==> src/rtl/accum_nbit.sv <==
// Vector-sum reduction stage: accumulates a programmed number of stream
// operands through an adder_nbit feedback loop and presents the total.

module adder_nbit #(
  parameter int WIDTH = 32
) (
  input  logic [WIDTH-1:0] A,
  input  logic [WIDTH-1:0] B,
  output logic [WIDTH-1:0] Sum
);
  // Carry-out is dropped; the sum wraps modulo 2^WIDTH.
  assign Sum = A + B;
endmodule

module accum_nbit #(
  parameter int WIDTH     = 32,
  parameter int CNT_WIDTH = 8
) (
  input  logic                 clk,
  input  logic                 rst_n,
  input  logic                 start,
  input  logic [CNT_WIDTH-1:0] len,
  input  logic                 in_valid,
  output logic                 in_ready,
  input  logic [WIDTH-1:0]     in_data,
  output logic                 out_valid,
  input  logic                 out_ready,
  output logic [WIDTH-1:0]     out_data,
  output logic                 busy
);

  typedef enum logic [1:0] {
    IDLE  = 2'd0,
    ACCUM = 2'd1,
    DONE  = 2'd2
  } state_t;

  state_t               state_q, state_d;
  logic [WIDTH-1:0]     acc_q, acc_d;
  logic [CNT_WIDTH-1:0] rem_q, rem_d;
  logic [WIDTH-1:0]     sum;

  adder_nbit #(.WIDTH(WIDTH)) u_adder (
    .A   (acc_q),
    .B   (in_data),
    .Sum (sum)
  );

  always_ff @(posedge clk or negedge rst_n) begin
    if (!rst_n) begin
      state_q <= IDLE;
      acc_q   <= '0;
      rem_q   <= '0;
    end else begin
      state_q <= state_d;
      acc_q   <= acc_d;
      rem_q   <= rem_d;
    end
  end

  always_comb begin
    state_d = state_q;
    acc_d   = acc_q;
    rem_d   = rem_q;
    case (state_q)
      IDLE: begin
        if (start) begin
          acc_d   = '0;
          rem_d   = len;
          state_d = (len == '0) ? DONE : ACCUM;
        end
      end
      ACCUM: begin
        if (in_valid) begin
          acc_d = sum;
          rem_d = rem_q - CNT_WIDTH'(1);
          if (rem_q == CNT_WIDTH'(1)) state_d = DONE;
        end
      end
      DONE: begin
        // A start coinciding with this exit is deliberately not seen.
        if (out_ready) state_d = IDLE;
      end
      default: state_d = IDLE;
    endcase
  end

  // Handshake outputs depend only on registered state.
  assign in_ready  = (state_q == ACCUM);
  assign out_valid = (state_q == DONE);
  assign busy      = (state_q != IDLE);
  assign out_data  = acc_q;

endmodule

==> config.mk <==
export PLATFORM = ihp-sg13g2
export DESIGN_NAME = accum_nbit
export DESIGN_NICKNAME = d
export VERILOG_FILES = /design/src/rtl/accum_nbit.sv
export SDC_FILE = /design/constraint.sdc
export NUM_CORES = 1
export LEC_CHECK = 0
export BUFFER_PORTS_ARGS = -buffer_cell sg13g2_buf_4
export CORE_ASPECT_RATIO = 0.8
export CORE_MARGIN = 18
export CORE_UTILIZATION = 58
export CTS_BUF_LIST = sg13g2_buf_8 sg13g2_buf_16
export CTS_CLUSTER_SIZE = 4
export DETAILED_ROUTE_END_ITERATION = 8
export PLACE_DENSITY = 0.83
export SYNTH_ARGS = -nofsm -noshare
export SYNTH_HDL_FRONTEND = slang
export SYNTH_SLANG_ARGS = --single-unit
==> constraint.sdc <==
create_clock -name clk -period 2 [get_ports clk]
set_clock_uncertainty 0.1 [all_clocks]
set_input_delay 0.1 -clock clk [delete_from_list [all_inputs] [get_ports clk]]
set_output_delay 0.1 -clock clk [all_outputs]
set_load 0.05 [all_outputs]
==> summary.md <==
| Metric | Value |
|---|---|
| Total overflow reported by the global router | `0` |
| Number of distinct library cell variants in the gate-level netlist after synthesis | `34` |
| Achievable Freq | `477 MHz` |
| Cell count of the worst reg-to-reg path | `24` |
| IO Port Bufs | `79` |
| Ratio of routed vias to standard cells | `6.37` |
| Pin count of the biggest net entering global routing | `9` |
| Tapcell count | `0` |
| CTS HTree Levels | `3` |
| Synthesis-stage register bit count | `42` |
| Total length of routed Metal4 wires | `790 um` |
| Pre-antenna DRT Iters | `4` |
| HPWL Detailed | `11800 um` |
| Area added between synthesis and finish | `21.3%` |
| Number of clock buffers inserted by TritonCTS | `9` |
| Final cycle utilization of the critical path | `1.05` |
| Startpoint of the tightest hold check path | `len[1]` |
| Final worst slack | `-98.6 ps` |
| Count of max-cap constraint violations | `0` |
| Net count after synthesis | `589` |
| Placement Rows | `25` |
| Critical path class | `reg2reg` |
| Power Total | `5.74 mW` |
| Ys Warns | `1` |
| Total wire length after detailed routing | `16000 um` |
| Initial antenna violation count | `0` |
| Vertical die dimension | `135 um` |
| Number of global-route vias before repair | `4025` |
| Final setup violation count | `5` |
| Class of the worst hold path | `in2reg` |
| Multi-input gate area | `4330 um^2` |
| DRC Markers | `0` |
| Clock network fraction of total power | `0.103` |
| Failing checks | `setup timing` |
| Gp weighted congestion | `0.535` |
| Type of origin of the critical path | `flop` |
| Ports placed on the boundary | `80` |
| Source of the worst register-to-register timing path | `out_data[6]$_DFFE_PN0P_` |
| Count of inserted antenna diode cells | `0` |
| Root buf cell | `buf_8` |
| Wl on Metal2 | `8250 um` |
| Sum of negative setup slack | `-302 ps` |
| Least-Margin Pin Slew | `422 ps` |
| Total power per unit cell area | `673 nW/um^2` |
| TritonCTS clock tree | `built` |
| Fin. Hold Viols | `0` |
| Sink of the worst hold path | `rem_q[1]$_DFFE_PN0P_` |
| CTS clock-pin slew for the worst setup and hold paths | `30 ps` |
| VDD IR max | `0.00832 V` |
| Sequential cell area | `2070 um^2` |
| Hold slack | `23.5 ps` |
| Routed length on Metal3 | `6950 um` |
| Tot GR Track Use | `0.0955` |
| Share of layout cells above drive strength 1 | `0.186` |
| Reg2reg end | `out_data[6]$_DFFE_PN0P_` |
| Critical path fanouts, max | `6` |
| Die width | `159 um` |
| R2R setup slack | `-100 ps` |
| Slew Limit Headroom | `0.832` |
| Worst setup slack before clock tree synthesis | `-3.89 ps` |
| Sequential share of power | `0.356` |
| Part of the power in combinational logic | `0.541` |
| Count of cells along the worst hold path | `3` |
| Starting utilization of the core area | `0.606` |
| Worst path required time | `1960 ps` |
| Nets | `712` |
| Clock latency at the later pin of the worst-skew pair | `180 ps` |
| Total internal power | `3.29 mW` |
| Die area | `21400 um^2` |
| Final critical delay including setup and external delays | `2100 ps` |
| Synthesized instance count | `544` |
| TritonCTS Sinks | `42` |
| Switching fraction of total power | `0.427` |
| Nature of the critical path endpoint | `flop` |
| Buffers from clock root to sink, at most | `2` |
| Leakage dissipation | `252 nW` |
| Result of the run | `complete, but fails checks` |
| Count of pins over their slew limit | `0` |
| Drt first-iter violations | `337` |
| RSZ-0062 raised after global routing | `true` |
| Fill cell total of the finished layout | `542` |
| Total via count after detailed routing | `4279` |
| Mean Syn Cell Area | `12.9 um^2` |
| WP data arrival | `2060 ps` |
| Remaining antenna violation count after routing | `0` |
| Global-route wire length before repair | `24200 um` |
| Average detailed-routed wire length per instance | `23.8 um` |
| Power spent charging and discharging nets | `2.45 mW` |
| Post-Syn Area | `7030 um^2` |
| Sequential fraction of the synthesis area | `0.293` |
| Number of max-fanout violations in the final report | `0` |
| Core Region | `11600 um^2` |
[cell usage after synthesis (all sizes together)]
| library cell | n | area, um^2 |
|---|---|---|
| dfrbpq | 42 | 2060 |
| nand2b | 10 | 90.7 |
| nand4 | 6 | 65.3 |
| and2 | 14 | 127 |
| nand3b | 10 | 127 |
| or3 | 7 | 90.7 |
| buf | 44 | 588 |
| or4 | 1 | 14.5 |
| xnor2 | 19 | 276 |
| nand3 | 17 | 154 |
| a22oi | 9 | 97.6 |
| nor4 | 10 | 142 |
| a21oi | 51 | 474 |
| or2 | 10 | 90.7 |
| and3 | 3 | 38.1 |
| and4 | 4 | 63.5 |
| nor2 | 45 | 334 |
| inv | 26 | 142 |
| nor2b | 10 | 90.7 |
| mux2 | 5 | 90.7 |
| xor2 | 13 | 189 |
| o21ai | 75 | 680 |
| nor3 | 18 | 163 |
| a21o | 20 | 254 |
| a221oi | 7 | 102 |
| nand2 | 68 | 494 |
[flip-flops by register name, summed over array words and instances (netlist names)]
register and count:
out_data 32, rem_q 8, state_q 2
[power by group through the flow]
stage / Sequential, mW / Clock (mW) / Combinational (mW)
final: 2.04 / 0.591 / 3.10
after global routing: 2.09 / 0.634 / 3.37
after CTS: 2.02 / 0.599 / 2.90
after detailed placement: 2.03 / 0 / 2.89
after global placement: 2.01 / 0 / 2.81
after floorplan: 2.37 / 0 / 1.86
[cells by family (layout without fill, tap and decap cells)]
family | after synthesis | after routing | share of synthesized area
buffers and inverters | 70 | 198 | 0.104
multiplexers | 5 | 5 | 0.0129
XOR/XNOR | 32 | 32 | 0.0660
AO/OA/AOI/OAI | 162 | 162 | 0.228
flip-flops | 42 | 42 | 0.293
AND/OR/NAND/NOR | 233 | 233 | 0.296
[worst max path at each step]
stage,from,to,cells after the start
after global routing,out_data[6]$_DFFE_PN0P_,out_data[6]$_DFFE_PN0P_,24
after floorplan,out_data[10]$_DFFE_PN0P_,out_data[29]$_DFFE_PN0P_,13
after global placement,out_data[6]$_DFFE_PN0P_,out_data[29]$_DFFE_PN0P_,11
final,out_data[6]$_DFFE_PN0P_,out_data[6]$_DFFE_PN0P_,24
after CTS,out_data[9]$_DFFE_PN0P_,out_data[30]$_DFFE_PN0P_,11
after detailed placement,out_data[9]$_DFFE_PN0P_,out_data[30]$_DFFE_PN0P_,11
[worst max-delay path: stages, from the launching register on]
cell      delay [ps]
dfrbpq_2         220
buf_1             90
buf_1             70
buf_1             70
buf_1             70
buf_1             70
buf_1             70
buf_1             70
buf_1             80
buf_1             80
buf_1             60
buf_1             60
buf_1             70
buf_1             70
buf_1             70
buf_1             70
buf_1             80
buf_1             70
buf_1             70
buf_1             60
buf_1             60
buf_1             70
buf_1             70
buf_1             70
o21ai_1           50
[layout make-up]
class / instances / share of cell area
clock buffer: 9 / 0.0249
clock inverter: 7 / 0.00447
inverter: 26 / 0.0166
multi-input combinational: 432 / 0.508
sequential: 42 / 0.243
timing repair buffer: 156 / 0.203
[per-layer routing]
metal   GRT usage  part of all wire  vias up
Metal1          -                 -     2147
Metal2      0.241              0.52     1965
Metal3      0.151              0.43      167
Metal4    0.00241             0.049        0
Metal5          0                 0        -
[per-stage QoR]
stage | instances | instance area, um^2 | utilization
after global routing | 672 | 8530 | 0.735
final | 672 | 8530 | 0.735
after global placement | 620 | 7910 | 0.681
after floorplan | 544 | 7040 | -
after detailed placement | 620 | 7910 | 0.681
after CTS | 637 | 8180 | 0.704
[repair_timing]
item | 4_1_cts | 5_1_grt
hold endpoints to repair | 1 | 4
setup buffers | 0 | 34
endpoints found under the setup margin | 3 | 11
gates resized for setup | 2 | 19
hold buffers | 1 | 1
pin swaps | 0 | 32
[placed cells by master (no fill, tap or decap), types with 2 or more instances in the layout]
master and n:
a21o_1 19, a21oi_1 43, a21oi_2 8, a221oi_1 7
a22oi_1 9, and2_1 14, and3_1 3, and4_2 3
buf_1 72, buf_2 2, buf_4 80, buf_8 9
dfrbpq_1 34, dfrbpq_2 8, dlygate4sd3_1 2, inv_1 33
mux2_1 5, nand2_1 67, nand2b_1 10, nand3_1 17
nand3b_1 10, nand4_1 6, nor2_1 40, nor2_2 5
nor2b_1 9, nor3_1 18, nor4_1 4, nor4_2 6
o21ai_1 75, or2_1 10, or3_1 6, xnor2_1 19
xor2_1 13
(Power assumes the default switching activity.)
